The PDK used here is IHP SG13G2 with a modified .lib file: the timing, capacitance and power values were changed, while the .lef, .gds and wire RC files are unchanged. All results below are for the modified .lib, and differ from what the original PDK gives.

$ cat config.mk
export PLATFORM = ihp-sg13g2
export DESIGN_NAME = f11_dma_arb
export DESIGN_NICKNAME = d
export VERILOG_FILES = /design/src/rtl/f11_dma_arb.sv
export SDC_FILE = /design/constraint.sdc
export NUM_CORES = 1
export LEC_CHECK = 0
export ABC_AREA = 0
export BUFFER_PORTS_ARGS = -buffer_cell sg13g2_buf_4
export CORE_AREA = 18 18 81 84
export DETAILED_ROUTE_END_ITERATION = 8
export DIE_AREA = 0 0 99 102
export LIB_FILES = /design/modified/sg13g2_stdcell_typ_1p20V_25C.lib
export PLACE_DENSITY = 0.76
export SLEW_MARGIN = 30
export SYNTH_ARGS = -nofsm -noshare
export SYNTH_HDL_FRONTEND = slang
export SYNTH_SLANG_ARGS = --single-unit
$ cat constraint.sdc
create_clock -name pin_clk -period 1.4 [get_ports pin_clk]
set_input_delay 0.21 -clock pin_clk [delete_from_list [all_inputs] [get_ports pin_clk]]
set_output_delay 0.21 -clock pin_clk [all_outputs]
set_load 0.02 [all_outputs]
$ cat src/rtl/f11_dma_arb.sv
// f11_dma_arb: Q-bus DMR/DMG/SACK bus-mastership arbiter.
// Stalls the CPU while an external master owns the bus; withdraws a grant nobody acknowledges.
module f11_dma_arb #(
    parameter int SACK_TMO = 255,
    parameter int HOLDOFF  = 4
) (
    input  logic pin_clk,
    input  logic pin_rst,
    input  logic pin_dmr_n,
    input  logic pin_sack_n,
    input  logic pin_sync_n,
    output logic pin_dmg_n,
    input  logic cpu_busy,
    output logic cpu_hold,
    output logic dma_act,
    output logic tmo_err
);
    localparam int CW = ($clog2(SACK_TMO + 1) > 8) ? $clog2(SACK_TMO + 1) : 8;

    typedef enum logic [2:0] {IDLE, WAIT_CPU, GRANT, DMA, RELEASE, HOLD} state_t;

    state_t        state_q, state_d;
    logic [1:0]    dmr_q, sack_q, sync_q;
    logic [CW-1:0] cnt_q, cnt_d;
    logic          dmg_n_q, dmg_n_d, hold_q, hold_d, act_q, act_d, tmo_q, tmo_d;
    logic          dmr, sack, bsync;

    assign dmr   = dmr_q[1];
    assign sack  = sack_q[1];
    assign bsync = sync_q[1];

    always_ff @(posedge pin_clk or posedge pin_rst) begin
        if (pin_rst) begin
            state_q <= IDLE;
            dmr_q   <= '0;
            sack_q  <= '0;
            sync_q  <= '0;
            cnt_q   <= '0;
            dmg_n_q <= 1'b1;
            hold_q  <= 1'b0;
            act_q   <= 1'b0;
            tmo_q   <= 1'b0;
        end else begin
            state_q <= state_d;
            dmr_q   <= {dmr_q[0], ~pin_dmr_n};
            sack_q  <= {sack_q[0], ~pin_sack_n};
            sync_q  <= {sync_q[0], ~pin_sync_n};
            cnt_q   <= cnt_d;
            dmg_n_q <= dmg_n_d;
            hold_q  <= hold_d;
            act_q   <= act_d;
            tmo_q   <= tmo_d;
        end
    end

    always_comb begin
        state_d = state_q;
        cnt_d   = (cnt_q == '0) ? cnt_q : cnt_q - CW'(1);
        tmo_d   = 1'b0;
        case (state_q)
            IDLE:     if (dmr) state_d = WAIT_CPU;
            WAIT_CPU: if (!dmr) state_d = IDLE;
                      else if (!cpu_busy && !bsync) begin
                          state_d = GRANT;
                          cnt_d   = CW'(SACK_TMO);
                      end
            GRANT:    if (sack) state_d = DMA;
                      else if (!dmr) state_d = IDLE;
                      else if (cnt_q == '0) begin
                          state_d = HOLD;
                          cnt_d   = CW'(HOLDOFF);
                          tmo_d   = 1'b1;
                      end
            DMA:      if (!sack) state_d = RELEASE;
            RELEASE:  if (!bsync) begin
                          state_d = HOLD;
                          cnt_d   = CW'(HOLDOFF);
                      end
            HOLD:     if (cnt_q == '0) state_d = IDLE;
            default:  state_d = IDLE;
        endcase
        dmg_n_d = state_d != GRANT;
        hold_d  = state_d inside {WAIT_CPU, GRANT, DMA, RELEASE};
        act_d   = state_d == DMA;
    end

    // Stray SACK outside a grant stalls the CPU while it persists
    assign cpu_hold  = hold_q | sack;
    assign pin_dmg_n = dmg_n_q;
    assign dma_act   = act_q;
    assign tmo_err   = tmo_q;
endmodule

$ cat ihp-sg13g2_excerpts/config.mk
# Some lines of ihp-sg13g2/config.mk
# The design's config.mk overrides what is set with ?=.
export DONT_USE_CELLS += \
sg13g2_lgcp_1 \
sg13g2_sighold \
sg13g2_slgcp_1 \
sg13g2_dfrbp_2
export CORE_MARGIN ?= 17.5
export PLACE_DENSITY ?= 0.65
export MIN_ROUTING_LAYER    ?= Metal2
export MAX_ROUTING_LAYER    ?= Metal5
$ cat ihp-sg13g2_excerpts/tech.lef
# Some lines of ihp-sg13g2/lef/sg13g2_tech.lef
LAYER Metal2
  TYPE ROUTING ;
  DIRECTION VERTICAL ;
  PITCH 0.48 ;
  WIDTH 0.20 ;
END Metal2
LAYER Metal3
  TYPE ROUTING ;
  DIRECTION HORIZONTAL ;
  PITCH 0.42 ;
  WIDTH 0.20 ;
END Metal3
LAYER Metal4
  TYPE ROUTING ;
  DIRECTION VERTICAL ;
  PITCH 0.48 ;
  WIDTH 0.20 ;
END Metal4
LAYER Metal5
  TYPE ROUTING ;
  DIRECTION HORIZONTAL ;
  PITCH 0.42 ;
  WIDTH 0.20 ;
END Metal5
# Some lines of ihp-sg13g2/lef/sg13g2_stdcell.lef
SITE CoreSite
  CLASS CORE ;
  SIZE 0.48 BY 3.78 ;
END CoreSite
$ cat ihp-sg13g2_excerpts/setRC.tcl
# Some lines of ihp-sg13g2/setRC.tcl
# kohm/um and pF/um, for estimates until the routed wires are extracted.
set_layer_rc -layer Metal2 -resistance 2.53519E-03 -capacitance 1.69121E-04
set_layer_rc -layer Metal3 -resistance 1.54329E-03 -capacitance 1.82832E-04
set_layer_rc -layer Metal4 -resistance 6.31424E-04 -capacitance 1.66454E-04
set_layer_rc -layer Metal5 -resistance 6.84051E-04 -capacitance 8.57431E-05
set_wire_rc -signal -resistance 2.07259E-03 -capacitance 1.73072E-04
set_wire_rc -clock -resistance 2.48603E-03 -capacitance 1.44812E-04
$ cat ihp-sg13g2_excerpts/modified/cells.lib
/* Modified .lib (not the original IHP SG13G2 values) */
/* An excerpt, not the whole library; the values are the modified ones that the flow read. It holds,
   for a selection of cell families, the type with the most instances after synthesis of run 1. It
   also covers part of the worst setup path after layout of run 1. Some of that path's arcs have
   their delay table, with only the index points near the path's slews and loads. The other tables
   are samples, cut to their first index points. Other cells, attributes and tables are omitted. */
/* /design/modified/sg13g2_stdcell_typ_1p20V_25C.lib (modified) */
library (sg13g2_stdcell_typ_1p20V_25C) {
  delay_model : table_lookup;
  capacitive_load_unit (1,pf);
  leakage_power_unit : "1pW";
  time_unit : "1ns";
  voltage_unit : "1V";
  nom_voltage : 1.2;
  power_lut_template (POWER_7x7ds1) {
    variable_1 : input_transition_time;
    variable_2 : total_output_net_capacitance;
  }
  lu_table_template (TIMING_DELAY_7x7ds1) {
    variable_1 : input_net_transition;
    variable_2 : total_output_net_capacitance;
  }
  power_lut_template (passive_POWER_7x1ds1) {
    variable_1 : input_transition_time;
  }
  cell (sg13g2_a21oi_1) {
    area : 9.072;
    cell_leakage_power : 67.5414;
    pin (Y) {
      direction : "output";
      function : "!((A1*A2)+B1)";
      timing () {
        related_pin : "A1";
        timing_sense : negative_unate;
        timing_type : combinational;
        cell_rise (TIMING_DELAY_7x7ds1) {
          index_1 ("0.0186, 0.0966");
          index_2 ("0.001, 0.0234, 0.039");
          values ( \
            "0.0511321, 0.194786, 0.292922", \
            "0.0791861, 0.230167, 0.328765" \
          );
        }
      }
      internal_power () {
        related_pin : "B1";
        rise_power (POWER_7x7ds1) {
          index_1 ("0.0186, 0.0966");
          index_2 ("0.001, 0.0234");
          values ( \
            "0.00297645, 0.00357032", \
            "0.00289756, 0.00324001" \
          );
        }
      }
    }
    pin (A1) {
      direction : "input";
      capacitance : 0.0037674;
    }
    pin (A2) {
      direction : "input";
      capacitance : 0.00381186;
    }
    pin (B1) {
      direction : "input";
      capacitance : 0.00359786;
    }
  }
  cell (sg13g2_and2_1) {
    area : 9.072;
    cell_leakage_power : 92.1987;
    pin (X) {
      direction : "output";
      function : "(A*B)";
      timing () {
        related_pin : "A";
        timing_sense : positive_unate;
        timing_type : combinational;
        cell_rise (TIMING_DELAY_7x7ds1) {
          index_1 ("0.0186, 0.0966");
          index_2 ("0.001, 0.0234");
          values ( \
            "0.0550269, 0.112118", \
            "0.0817444, 0.139643" \
          );
        }
      }
    }
    pin (A) {
      direction : "input";
      capacitance : 0.00292394;
    }
    pin (B) {
      direction : "input";
      capacitance : 0.00291654;
    }
  }
  cell (sg13g2_buf_1) {
    area : 7.2576;
    pin (X) {
      direction : "output";
      function : "A";
      timing () {
        related_pin : "A";
        timing_sense : positive_unate;
        timing_type : combinational;
        cell_fall (TIMING_DELAY_7x7ds1) {
          index_1 ("0.0966, 0.174, 0.3294");
          index_2 ("0.0234, 0.039");
          values ( \
            "0.130765, 0.162918", \
            "0.150387, 0.18264", \
            "0.179022, 0.211188" \
          );
        }
      }
    }
    pin (A) {
      direction : "input";
      capacitance : 0.00262553;
    }
  }
  cell (sg13g2_buf_4) {
    area : 14.5152;
    cell_leakage_power : 253.015;
    pin (X) {
      direction : "output";
      function : "A";
    }
    pin (A) {
      direction : "input";
      capacitance : 0.00429449;
    }
  }
  cell (sg13g2_dfrbpq_1) {
    area : 48.9888;
    cell_leakage_power : 592.199;
    pin (Q) {
      direction : "output";
      function : "IQ";
      timing () {
        related_pin : "CLK";
        timing_sense : non_unate;
        timing_type : rising_edge;
        cell_fall (TIMING_DELAY_7x7ds1) {
          index_1 ("0.0186, 0.0966, 0.174");
          index_2 ("0.001, 0.0234, 0.039");
          values ( \
            "0.140399, 0.190297, 0.221795", \
            "0.174624, 0.224636, 0.256259", \
            "0.197631, 0.247617, 0.279205" \
          );
        }
      }
    }
    pin (CLK) {
      direction : "input";
      capacitance : 0.00268659;
      internal_power () {
        rise_power (passive_POWER_7x1ds1) {
          index_1 ("0.0186, 0.0966");
          values ( \
            "0.0187796, 0.0181228" \
          );
        }
      }
    }
    pin (D) {
      direction : "input";
      capacitance : 0.00137703;
    }
    pin (RESET_B) {
      direction : "input";
      capacitance : 0.00493406;
    }
    ff (IQ,IQN) {
      clear : "RESET_B'";
      clocked_on : "CLK";
      next_state : "D";
    }
  }
  cell (sg13g2_inv_1) {
    area : 5.4432;
    cell_leakage_power : 47.8824;
    pin (Y) {
      direction : "output";
      function : "!(A)";
      timing () {
        related_pin : "A";
        timing_sense : negative_unate;
        timing_type : combinational;
        cell_rise (TIMING_DELAY_7x7ds1) {
          index_1 ("0.0186, 0.0966, 0.174");
          index_2 ("0.001, 0.0234, 0.039");
          values ( \
            "0.0271454, 0.112064, 0.169141", \
            "0.0525801, 0.16814, 0.227491", \
            "0.0652863, 0.21256, 0.278833" \
          );
        }
      }
    }
    pin (A) {
      direction : "input";
      capacitance : 0.0030395;
    }
  }
  cell (sg13g2_mux2_1) {
    area : 18.144;
    cell_leakage_power : 302.997;
    pin (X) {
      direction : "output";
      function : "(!S*A0)+(S*A1)";
      timing () {
        related_pin : "A0";
        timing_sense : positive_unate;
        timing_type : combinational;
        cell_rise (TIMING_DELAY_7x7ds1) {
          index_1 ("0.0186, 0.0966, 0.174");
          index_2 ("0.001, 0.0234");
          values ( \
            "0.112756, 0.213546", \
            "0.163441, 0.264706", \
            "0.197932, 0.300472" \
          );
        }
      }
    }
    pin (A0) {
      direction : "input";
      capacitance : 0.00269713;
    }
    pin (A1) {
      direction : "input";
      capacitance : 0.00279807;
    }
    pin (S) {
      direction : "input";
      capacitance : 0.0048988;
    }
  }
  cell (sg13g2_nand2b_1) {
    area : 9.072;
    cell_leakage_power : 97.7497;
    pin (Y) {
      direction : "output";
      function : "!(!A_N*B)";
      internal_power () {
        related_pin : "B";
        rise_power (POWER_7x7ds1) {
          index_1 ("0.0186, 0.0966");
          index_2 ("0.001, 0.0234");
          values ( \
            "0.00217968, 0.00234303", \
            "0.00202533, 0.00220231" \
          );
        }
      }
    }
    pin (A_N) {
      direction : "input";
      capacitance : 0.00188343;
    }
    pin (B) {
      direction : "input";
      capacitance : 0.00254131;
    }
  }
  cell (sg13g2_nand3b_1) {
    area : 12.7008;
    pin (Y) {
      direction : "output";
      function : "!(!A_N*B*C)";
      timing () {
        related_pin : "B";
        timing_sense : negative_unate;
        timing_type : combinational;
        cell_fall (TIMING_DELAY_7x7ds1) {
          index_1 ("0.0186, 0.0966, 0.174, 0.3294");
          index_2 ("0.001, 0.0234");
          values ( \
            "0.0686024, 0.234752", \
            "0.098854, 0.275646", \
            "0.119579, 0.313589", \
            "0.14797, 0.379078" \
          );
        }
      }
    }
    pin (A_N) {
      direction : "input";
      capacitance : 0.00186695;
    }
    pin (B) {
      direction : "input";
      capacitance : 0.0024974;
    }
    pin (C) {
      direction : "input";
      capacitance : 0.00251147;
    }
  }
  cell (sg13g2_nor2_1) {
    area : 7.2576;
    cell_leakage_power : 50.5833;
    pin (Y) {
      direction : "output";
      function : "!(A+B)";
      timing () {
        related_pin : "A";
        timing_sense : negative_unate;
        timing_type : combinational;
        cell_rise (TIMING_DELAY_7x7ds1) {
          index_1 ("0.0186, 0.0966");
          index_2 ("0.001, 0.0234, 0.039");
          values ( \
            "0.04027, 0.166, 0.252188", \
            "0.0629862, 0.195878, 0.282356" \
          );
        }
      }
    }
    pin (A) {
      direction : "input";
      capacitance : 0.00322312;
    }
    pin (B) {
      direction : "input";
      capacitance : 0.0030942;
    }
  }
  cell (sg13g2_o21ai_1) {
    area : 9.072;
    cell_leakage_power : 103.845;
    pin (Y) {
      direction : "output";
      function : "!((A1+A2)*B1)";
      timing () {
        related_pin : "A2";
        timing_sense : negative_unate;
        timing_type : combinational;
        cell_rise (TIMING_DELAY_7x7ds1) {
          index_1 ("0.0186, 0.0966");
          index_2 ("0.001, 0.0234, 0.039");
          values ( \
            "0.0725199, 0.268291, 0.401433", \
            "0.108993, 0.31247, 0.446048" \
          );
        }
      }
    }
    pin (A1) {
      direction : "input";
      capacitance : 0.00293325;
    }
    pin (A2) {
      direction : "input";
      capacitance : 0.00290632;
    }
    pin (B1) {
      direction : "input";
      capacitance : 0.00279238;
    }
  }
  cell (sg13g2_or2_1) {
    area : 9.072;
    cell_leakage_power : 67.788;
    pin (X) {
      direction : "output";
      function : "(A+B)";
    }
    pin (A) {
      direction : "input";
      capacitance : 0.00244406;
    }
    pin (B) {
      direction : "input";
      capacitance : 0.00227415;
    }
  }
  cell (sg13g2_or4_1) {
    area : 14.5152;
    pin (X) {
      direction : "output";
      function : "(A+B+C+D)";
      timing () {
        related_pin : "A";
        timing_sense : positive_unate;
        timing_type : combinational;
        cell_fall (TIMING_DELAY_7x7ds1) {
          index_1 ("0.0186, 0.0966");
          index_2 ("0.001, 0.0234, 0.039");
          values ( \
            "0.167692, 0.245963, 0.282919", \
            "0.191259, 0.26951, 0.307114" \
          );
        }
      }
    }
    pin (A) {
      direction : "input";
      capacitance : 0.00256197;
    }
    pin (B) {
      direction : "input";
      capacitance : 0.00247218;
    }
    pin (C) {
      direction : "input";
      capacitance : 0.00243975;
    }
    pin (D) {
      direction : "input";
      capacitance : 0.00235847;
    }
  }
  cell (sg13g2_xnor2_1) {
    area : 14.5152;
    cell_leakage_power : 146.075;
    pin (Y) {
      direction : "output";
      function : "!(A^B)";
      timing () {
        related_pin : "A";
        timing_sense : non_unate;
        timing_type : combinational;
        cell_rise (TIMING_DELAY_7x7ds1) {
          index_1 ("0.0186, 0.0966");
          index_2 ("0.001, 0.0234, 0.039");
          values ( \
            "0.0826821, 0.283351, 0.420047", \
            "0.124545, 0.332246, 0.469496" \
          );
        }
      }
    }
    pin (A) {
      direction : "input";
      capacitance : 0.00522826;
    }
    pin (B) {
      direction : "input";
      capacitance : 0.00473213;
    }
  }
}
The following results are with the modified .lib, not the original.
## Word-level counts from Yosys, hierarchy flattened

Cells that the tools add are included.

| cells by class | value |
|---|---|
| eq/ne operators | 10 |
| add/sub/neg operators | 1 |
| muxes and demuxes | 22 |
| bitwise logic cells | 4 |
| reduce and logical (&&, ||, !) cells | 6 |

Operator list:

| cell | number |
|---|---|
| 8-bit two-way mux | 7 |
| 3-bit two-way mux | 9 |
| 8-bit one-hot mux with 3 select lines | 1 |
| 3-bit one-hot mux with 6 select lines | 1 |
| 3-bit by 2-bit equality test with 1-bit output, second input constant | 4 |
| 3-bit equality test, second input constant | 3 |
| 8-bit logical NOT | 1 |
| 8-bit by 1-bit subtractor with 8-bit output, second input constant | 1 |
| 3-bit by 1-bit equality test with 1-bit output, second input constant | 2 |
| 1-bit two-way mux | 4 |
| 4-bit nonzero test | 1 |
| 3-bit logical NOT | 1 |
| 3-bit by 2-bit != test with 1-bit output, second input constant | 1 |
| 1-bit NOT | 3 |
| 1-bit logical NOT | 2 |
| 1-bit logical AND | 1 |
| 1-bit bitwise OR | 1 |

| word-level totals | value |
|---|---|
| input bits | 6 |
| register bits | 21 |

## Longest topological paths before layout

Gate-level depths: netlist of run 1.

| depth | value |
|---|---|
| word-level depth | 7 |
| depth in mapped cells | 6 |
| gate-level depth less buffers | 4 |

## Worst setup path before layout of run 1

OpenSTA, ideal clock, no wires.

| timing path | value |
|---|---|
| path type | register -> register |
| start point | register cnt_q[1] |
| end point | register dmg_n_q (netlist: pin_dmg_n) |
| cell stages (with the launch flop) | 7 |
| period minus slack after synthesis | 1039 ps |
| path slack | 361 ps |
| arrival time | 917 ps |
| path through | dfrbpq_1 or4_1 buf_4 nand2b_1 buf_4 mux2_1 nor4_2 |

| between the ends | value |
|---|---|
| word-level cells in the longest chain between the ends | 6 |

RTL lines:

| element | RTL line | source |
|---|---|---|
| start, declared | 24 | `logic [CW-1:0] cnt_q, cnt_d;` |
| start signal, assigned | 48 | `cnt_q <= cnt_d;` |
| 8-bit logical NOT * | 69, 79 |  |
| 3-bit two-way mux | 69 | `else if (cnt_q == '0) begin` |
| 3-bit two-way mux | 68 | `else if (!dmr) state_d = IDLE;` |
| 3-bit two-way mux | 67 | `GRANT: if (sack) state_d = DMA;` |
| 3-bit one-hot mux with 6 select lines * | 60 | `case (state_q)` |
| 3-bit by 2-bit != test with 1-bit output * | 82 | `dmg_n_d = state_d != GRANT;` |
| end signal, assigned | 49 | `dmg_n_q <= dmg_n_d;` |
| end, declared | 25 | `logic dmg_n_q, dmg_n_d, hold_q, hold_d, act_q, act_d, tmo_q, tmo_d;` |

Every way passes the cells marked *; elsewhere a longest branch is shown, timed or not.

## Final worst setup path of run 1

| timing path | value |
|---|---|
| start point | register cnt_q[1] |
| end point | register state_q[2] |

| between the ends | value |
|---|---|
| word-level cells in the longest chain between the ends | 5 |

RTL lines:

| element | RTL line | source |
|---|---|---|
| 8-bit logical NOT * | 69, 79 |  |
| 3-bit two-way mux | 69 |  |
| 3-bit two-way mux | 68 |  |
| 3-bit two-way mux | 67 |  |
| 3-bit one-hot mux with 6 select lines * | 60 |  |
| via state_d[2] | 22 | `state_t state_q, state_d;` |
| end signal, assigned | 44 | `state_q <= state_d;` |
| end, declared | 22 |  |

Mark *: on every way through the listed nets, which the timed path passes. The rest lies on a longest branch.

## Use of the excerpt's cells after synthesis of run 1

Cells by type:

| cell | number | area of all instances (µm²) |
|---|---|---|
| dfrbpq_1 | 21 | 1028.8 |
| a21oi_1 | 12 | 108.9 |
| nand2b_1 | 8 | 72.6 |
| nor2_1 | 8 | 58.1 |
| inv_1 | 8 | 43.5 |
| and2_1 | 4 | 36.3 |
| o21ai_1 | 4 | 36.3 |
| or2_1 | 3 | 27.2 |
| buf_4 | 2 | 29.0 |
| nand3b_1 | 2 | 25.4 |
| buf_1 | 2 | 14.5 |
| mux2_1 | 1 | 18.1 |
| or4_1 | 1 | 14.5 |
| xnor2_1 | 1 | 14.5 |
| types not in the excerpt (8) | 19 | 212.3 |
| all cells | 96 | 1740.0 |

## Worst setup path after layout of run 1, arc by arc

Extracted parasitics: loads include the wires, and delays are computed at the effective capacitance, not at the whole load.

| launch | value |
|---|---|
| path type | register -> register |
| launch clock arrival | 0.1834 ns |

Arcs:

| cell | pins | edge in and out | wire delay to the input (ns) | input transition (ns) | output load (pF) | arc delay (ns) |
|---|---|---|---|---|---|---|
| dfrbpq_1 | CLK -> Q | rise -> fall | 0.0000 | 0.0634 | 0.0135 | 0.1878 |
| or4_1 | A -> X | fall -> fall | 0.0001 | 0.0451 | 0.0285 | 0.2660 |
| nand2b_1 | A_N -> Y | fall -> fall | 0.0002 | 0.1069 | 0.0103 | 0.1679 |
| buf_1 | A -> X | fall -> fall | 0.0001 | 0.1000 | 0.0286 | 0.1421 |
| o21ai_1 | A2 -> Y | fall -> rise | 0.0002 | 0.0871 | 0.0033 | 0.1252 |
| nand3b_1 | B -> Y | rise -> fall | 0.0000 | 0.0976 | 0.0039 | 0.1221 |

| at the end point | value |
|---|---|
| arrival time | 1.1952 ns |
| required time | 1.4667 ns |
| path slack | 0.2715 ns |

The following results are with the modified .lib, not the original.
==> metrics.txt, run 1 <==
largest cells by area after synthesis dfrbpq_1, a21oi_1, nand2b_1, nor2_1, nor3_1; fin cells 114; Fin Setup TNS 0 ns; first-pass GRT wire length ~4.3 mm; Setup violations, final 0; fraction of layout instances using a drive strength above 1 17.5%; starting density of the core between 40 and 50%; final hold violation count 0; CTS Buffer Depth 2; # fillers between 200 and 250; Metal2 wire length between 1 and 1.5 mm; die area 10100 sq um; unrepaired setup endpoints after global routing false; DR WL/cell about 22 microns; max-fanout violation count 0; GRT overflow 0; CTS tree built; clock sink count 21; commonest non-fill, non-tap cell in the layout dfrbpq_1; detailed-placement wirelength estimate about 1.9 mm; total track usage between 4 and 5%; post-cts gate resize count 0; dpl cells 106; max-slew violations 0; H-tree depth 2; Max Freq approximately 0.89 GHz; Max FO, Critical Path 8; Port Buffers 9; Syn Nets between 100 and 150; synth unique cells 22; CP required 1.47 ns; worst path arrival time approximately 1.2 ns; CTS Hold Bufs 0; die extent in x about 99 microns; Post-Synthesis Cells 96; core area 4010 sq um; Die Ht between 100 and 150 microns; maxcap violations 0; Worst Setup End Kind flop; Syn. warnings 1; Net Sw Frac approximately 16%; Placer Congestion 0.461; Metal3 wire len around 1.1 mm; WL Metal4 roughly 45 microns; DRC violations left 0; largest area contributor in the netlist dfrbpq_1; largest net degree at the start of global routing 9; most frequent cells in the layout dfrbpq_1, a21oi_1, buf_4; Root Driver buf_2; vias in the first global route ~760; slowest CP cell or4_1; worst slew pin tran just under 0.4 ns; total power approximately 2.7 mW; synthesized area ~1700 sq um; Worst Hold Class input port to flop; Gate power share 17.4%; CP peak stage delay about 0.27 ns; Setup Skew roughly 0.0092 ns; DR iter-0 viols 60; Clock power frac 11.3%; internal power between 2 and 2.5 mW; leakage approximately 130 nW; Peak VDD IR around 7.6 mV; Nets 119; io pins 10; delay-heaviest family, CP simple AND/OR/NAND/NOR gates; CP cell instances or4_1, nand2b_1, buf_1, o21ai_1, nand3b_1; NetSw approximately 430 uW; Area Growth Syn to Fin 11.3%; CTS clk-pin slew, worst paths about 0.060 ns; antenna-violating nets left 0; setup repair bufs after CTS 0; Final Critical Period 1.13 ns; Startpoint Class flop; Pwr Density between 1000 and 1500 nW/um^2; multi-input logic area roughly 620 sq um; FF+latch count, synth 21; DR pass1 iterations 4; crit share post-route 80.6%; via/cell ratio approximately 6.0; later-pin clock latency in the skew report 0.18 ns; Reg power frac about 71%; Core Rows 17; antenna violations before repair 0; slew margin rel. between 80% and 90%; Vias ~690; final WL 2.51 mm; CP Class flop to flop; FF+latch area about 1000 sq um; WP buf/inv 1; status finished, final reports clean; top-area cell type share of the netlist area about three fifths; Antenna Cells 0; Tapcells 0; Seq/Total Area, Yosys 59.1%; syn avg cell area 18.1 sq um; Num CTS Buffers 5
## area by class of cell
class,count,area share [%]
inverter,8,2.25
sequential,21,53.1
multi-input combinational,63,32.2
timing repair buffer,14,8.62
clock buffer,8,3.75
## synthesized netlist by cell type (all sizes together)
cell / number
nor2b: 4
nand3: 2
a221oi: 2
nand3b: 2
nor3: 5
nor4: 4
nand2b: 8
and2: 4
a21oi: 12
inv: 8
o21ai: 4
or2: 4
buf: 4
xnor2: 1
mux2: 1
nand2: 1
dfrbpq: 21
or4: 1
nor2: 8
## cells by family after synthesis
group,share of synthesized area [%]
AOI/OAI and AO/OA,10.0
xor gates and xnor gates,0.834
buffers and inverters,5.01
DFF,59.1
muxes,1.04
and+or+nand+nor,24.0
## worst paths after layout
path,startpoint,end,slack (ns),depth (start not counted)
worst max-delay path,cnt_q[1],state_q[2],0.27,5
worst min-delay path,pin_sync_n,sync_q[0],0.15,2
worst max register to register,cnt_q[1],state_q[2],0.27,5
worst min register to register,sack_q[0],sack_q[1],0.17,0
max in group asynchronous,pin_rst,dma_act,0.75,3
min in group asynchronous,pin_rst,cnt_q[3],0.39,2
## stage by stage
step	hold slack (ns)	setup WS (ns)	utilization [%]	instance area (sq um)
6_report	0.146	0.271	48.3	1940
5_1_grt	0.130	0.177	48.3	1940
4_1_cts	0.139	0.283	48.3	1940
3_5_place_dp	0.167	0.302	46.5	1860
3_3_place_gp	0.167	0.340	46.5	1860
2_1_floorplan	0.167	0.361	-	1740
## state kept, by name, indices dropped and copies added (netlist names)
signal     cells
cnt_q          8
dma_act        1
dmr_q          2
hold_q         1
pin_dmg_n      1
sack_q         2
state_q        3
sync_q         2
tmo_err        1
## layer usage
layer	up-vias	global-route usage [%]	part of all wire (%)
Metal1	375	-	-
Metal2	302	10.2	55
Metal3	10	6.24	43
Metal5	-	0	0
Metal4	0	0	1.8
## power groups by stage
| stage | Sequential (mW) | Clock (mW) | Combinational, mW |
|---|---|---|---|
| floorplan | 1.90 | 0 | 0.374 |
| global placement | 1.92 | 0 | 0.450 |
| detailed placement | 1.93 | 0 | 0.465 |
| CTS | 1.90 | 0.305 | 0.466 |
| global route | 1.92 | 0.335 | 0.505 |
| finish | 1.91 | 0.302 | 0.464 |
(Power assumes the default switching activity.)
==> run 2, diff against run 1 <==
==> constraint.sdc (replaced) <==
create_clock -name pin_clk -period 1.05 [get_ports pin_clk]
set_input_delay 0.1575 -clock pin_clk [delete_from_list [all_inputs] [get_ports pin_clk]]
set_output_delay 0.1575 -clock pin_clk [all_outputs]
set_load 0.02 [all_outputs]
The following results are with the modified .lib, not the original.
==> run 2 against run 1 <==
Net effect: global-route usage hardly changed; flip-flop and latch count stayed put; sequential power is 32% higher; fmax is 16% higher; design area is 2.3% higher; largest cell class unchanged; hold slack worse by 0.055 ns; via count is 5.2% higher.
==> metrics.txt, run 2 (synthesized netlist as in run 1, its figures left out) <==
status finished, final reports clean; detailed-placement wirelength estimate 1.85 mm; Max Freq approximately 1.0 GHz; Worst Hold Endpoint sync_q[0]; die area about 10000 sq um; reg-to-reg startpoint cnt_q[0]; later-pin clock latency in the skew report 0.18 ns; multi-input logic area 633 sq um; Port Buffers 9; CP required 1.12 ns; Max FO, Critical Path 4; DR pass1 iterations 4; total track usage ~4%; Peak VDD IR between 15 and 20 mV; final hold violation count 0; Setup violations, final 0; worst r2r path cells 4; Util after Layout roughly half; via/cell ratio slightly above 6; DRC violations left 0; crit share post-route 92.7%; total power 3.60 mW; Largest Register cnt_q; fraction of layout instances using a drive strength above 1 22.0%; Area Growth Syn to Fin 13.9%; CP cell instances or4_1, nand2b_1, mux2_1, nor4_2; Largest regs cnt_q x8, state_q x3; largest net degree at the start of global routing 9; slew margin rel. around nine tenths; WP buf/inv 0; Die Ht 102 microns; worst path arrival time 1.04 ns; H-tree depth 2; Setup Skew ~0.0044 ns; die extent in x just under 100 microns; vias in the first global route roughly 760; WL Metal4 between 70 and 80 microns; Metal3 wire len roughly 1.1 mm; most frequent cells in the layout dfrbpq_1, a21oi_1, buf_2, buf_4; Reg2Reg Setup Slack ~0.076 ns; Final Critical Period approximately 1 ns; Antenna Cells 0; Num CTS Buffers 5; first-pass GRT wire length roughly 4.3 mm; GRT overflow 0; Fin Setup TNS 0 ns; FF+latch area between 1000 and 1500 sq um; Worst Hold Class input port to flop; slowest CP cell mux2_1; WHS Path Cells 2; DR iter-0 viols between 60 and 70; commonest non-fill, non-tap cell in the layout dfrbpq_1; final WL around 2.4 mm; core area roughly 4000 sq um; HP Start pin_sync_n; Core Rows 17; antenna-violating nets left 0; max-fanout violation count 0; unrepaired setup endpoints after global routing false; setup repair bufs after CTS 0; DR WL/cell ~21 microns; final instance area between 1500 and 2000 sq um; # fillers between 200 and 250; Startpoint Class flop; io pins 10; Root Driver buf_2; CTS clk-pin slew, worst paths about 0.060 ns; Cell Area, Placed ~1900 sq um; Pwr Density 1820 nW/um^2; starting density of the core 43.4%; CTS Buffer Depth 2; CP peak stage delay around 0.23 ns; max reg flops 8; Placer Congestion around 0.46; CP Class flop to flop; reg-to-reg critical path endpoint pin_dmg_n; leakage 129 nW; CTS Hold Bufs 0; Vias 723; critical path launch point cnt_q[0]; Metal2 wire length 1.24 mm; antenna violations before repair 0; clock sink count 21; maxcap violations 0; max-slew violations 0; post-cts gate resize count 0; worst slew pin tran approximately 0.25 ns; delay-heaviest family, CP simple AND/OR/NAND/NOR gates; Worst Setup End Kind flop; Nets 123; CTS tree built; Tapcells 0
-- run 2: cell type report --
cell class	instances	area share [%]
inverter	8	2.20
multi-input combinational	63	32.0
sequential	21	52.0
timing repair buffer	18	10.2
clock buffer	8	3.66
-- run 2: power by group --
group	switching [mW]	internal, mW
combinational	0.282	0.403
clock	0.168	0.230
sequential	0.120	2.40
total	0.569	3.03
-- run 2: how the worst max path moves through the flow --
| stage | endpoint | cells after the start |
|---|---|---|
| 2_1_floorplan | pin_dmg_n | 6 |
| 3_3_place_gp | state_q[0] | 4 |
| 3_5_place_dp | state_q[0] | 4 |
| 4_1_cts | state_q[0] | 4 |
| 5_1_grt | cnt_q[1] | 5 |
| 6_report | pin_dmg_n | 4 |
-- run 2: metrics by stage --
step | instances | hold slack, ns | setup WS [ns]
final | 118 | 0.0908 | 0.0765
after global routing | 118 | 0.0696 | 0.00141
after floorplan | 96 | 0.167 | 0.0107
after global placement | 110 | 0.167 | 0.0762
after detailed placement | 110 | 0.167 | 0.0413
after CTS | 118 | 0.0882 | 0.0209
-- run 2: per-layer routing --
layer / vias to the layer above / track usage, % / share of wire (%)
Metal3: 13 / 6.47 / 46
Metal4: 0 / 0 / 3.1
Metal1: 383 / - / -
Metal5: - / 0 / 0
Metal2: 327 / 9.73 / 51
==> run 3, diff against run 2 <==
--- a/config.mk
+++ b/config.mk
@@ -12,6 +12,7 @@
 export DIE_AREA = 0 0 99 102
 export LIB_FILES = /design/modified/sg13g2_stdcell_typ_1p20V_25C.lib
 export PLACE_DENSITY = 0.76
+export REMOVE_ABC_BUFFERS = 1
 export SLEW_MARGIN = 30
 export SYNTH_ARGS = -nofsm -noshare
 export SYNTH_HDL_FRONTEND = slang
The following results are with the modified .lib, not the original.
==> run 3 against run 2 <==
Net effect: via count shrank 5.0%; sequential share of layout area shrank 0.48 points; clock power is essentially flat; first-iteration DRC count shrank 7.7%; combinational power grew 2%; sequential power is essentially flat; flip-flop and latch count is the same; non-clock buffer count grew 2; largest cell class unchanged; largest power group unchanged; highest routed layer unchanged.
==> metrics.txt, run 3 (synthesized netlist as in run 1, its figures left out) <==
Largest Register cnt_q; dpl cells 111; detailed-placement wirelength estimate roughly 2.0 mm; first-pass GRT wire length 4.40 mm; DR pass1 iterations 4; worst slew pin tran roughly 0.21 ns; status finished, final reports clean; # fillers ~240; antenna violations before repair 0; reg-to-reg startpoint cnt_q[1]; DR WL/cell roughly 21 microns; max reg flops 8; final instance area 2010 sq um; final hold violation count 0; CTS Hold Bufs 0; CP required 1.12 ns; CTS clk-pin slew, worst paths ~0.060 ns; WHS between 0.09 and 0.1 ns; later-pin clock latency in the skew report 0.18 ns; largest net degree at the start of global routing 9; slew margin rel. 91.7%; H-tree depth 2; Setup Skew roughly 0.0096 ns; total power 3.64 mW; fin cells 120; GRT overflow 0; maxcap violations 0; Startpoint Class flop; Final Critical Period 0.968 ns; DRC violations left 0; HP Start pin_sync_n; worst path arrival time ~1.0 ns; max-fanout violation count 0; CTS tree built; max-slew violations 0; core area approximately 4000 sq um; most frequent cells in the layout dfrbpq_1, a21oi_1, buf_2, buf_4; vias in the first global route 745; Num CTS Buffers 5; Largest regs cnt_q x8, state_q x3; final WL about 2.5 mm; leakage 124 nW; critical path launch point cnt_q[1]; Worst Hold Class input port to flop; CTS Buffer Depth 2; Root Driver buf_2; commonest non-fill, non-tap cell in the layout dfrbpq_1; Area Growth Syn to Fin 15.5%; antenna-violating nets left 0; die area between 10000 and 15000 sq um; die extent in x just under 100 microns; Die Ht 102 microns; DR iter-0 viols 60; Pwr Density approximately 1800 nW/um^2; Port Buffers 9; Max Freq between 1 and 1.5 GHz; Util after Layout roughly half; Peak VDD IR between 8 and 9 mV; Core Rows 17; Vias a little under 700; Nets 125; Antenna Cells 0; Tapcells 0; io pins 10; Placer Congestion 0.445; crit share post-route between 90% and 100%; Cell Area, Placed 1900 sq um; total track usage roughly 4.0%; Setup violations, final 0; unrepaired setup endpoints after global routing false; starting density of the core a little over two fifths; CP Class flop to flop; Max FO, Critical Path 3; via/cell ratio ~5.7; fraction of layout instances using a drive strength above 1 25.8%; Worst Setup End Kind flop; clock sink count 21
==> run 3: area by class of cell <==
cell class | count | area (sq um) | share of cell area, %
flip-flops and latches | 21 | 1040 | 51.5
repair buffers | 20 | 216 | 10.7
inverters | 8 | 43.5 | 2.17
clock buffers | 8 | 72.6 | 3.61
multi-input cells | 63 | 642 | 31.9
==> run 3: worst paths after layout <==
check,endpoint,slack (ns),cells after the start
min in group asynchronous,cnt_q[2],0.33,2
hold / removal,sync_q[0],0.1,2
setup / recovery,state_q[0],0.08,4
hold reg to reg,sync_q[1],0.17,0
setup reg to reg,state_q[0],0.08,4
max in group asynchronous,hold_q,0.45,3
==> run 3: per-layer routing <==
layer	GRT usage [%]	wire (microns)	vias up
Metal1	-	-	385
Metal3	5.35	927	14
Metal5	0	0	-
Metal2	11.0	1530	288
Metal4	0	78	0
==> run 3: power breakdown <==
group	switching, mW	internal, mW
registers	0.125	2.42
clock network	0.167	0.230
logic	0.276	0.421
==> run 3: critical path: stages, from the launching register on <==
cell	delay (ns)
dfrbpq_2	0.18
or4_1	0.19
nand2b_2	0.14
mux2_1	0.25
nand2b_1	0.10
==> run 3: metrics by stage <==
stage	setup slack [ns]	setup TNS (ns)
after floorplan	-0.0904	-0.157
after global placement	0.0558	0
after detailed placement	0.0441	0
after CTS	0.0323	0
after global routing	0.00379	0
final	0.0820	0
==> run 3: what timing repair did <==
action,in CTS,in global routing
setup endpoints to repair,0,10
setup buffers,0,1
resized for setup,0,10
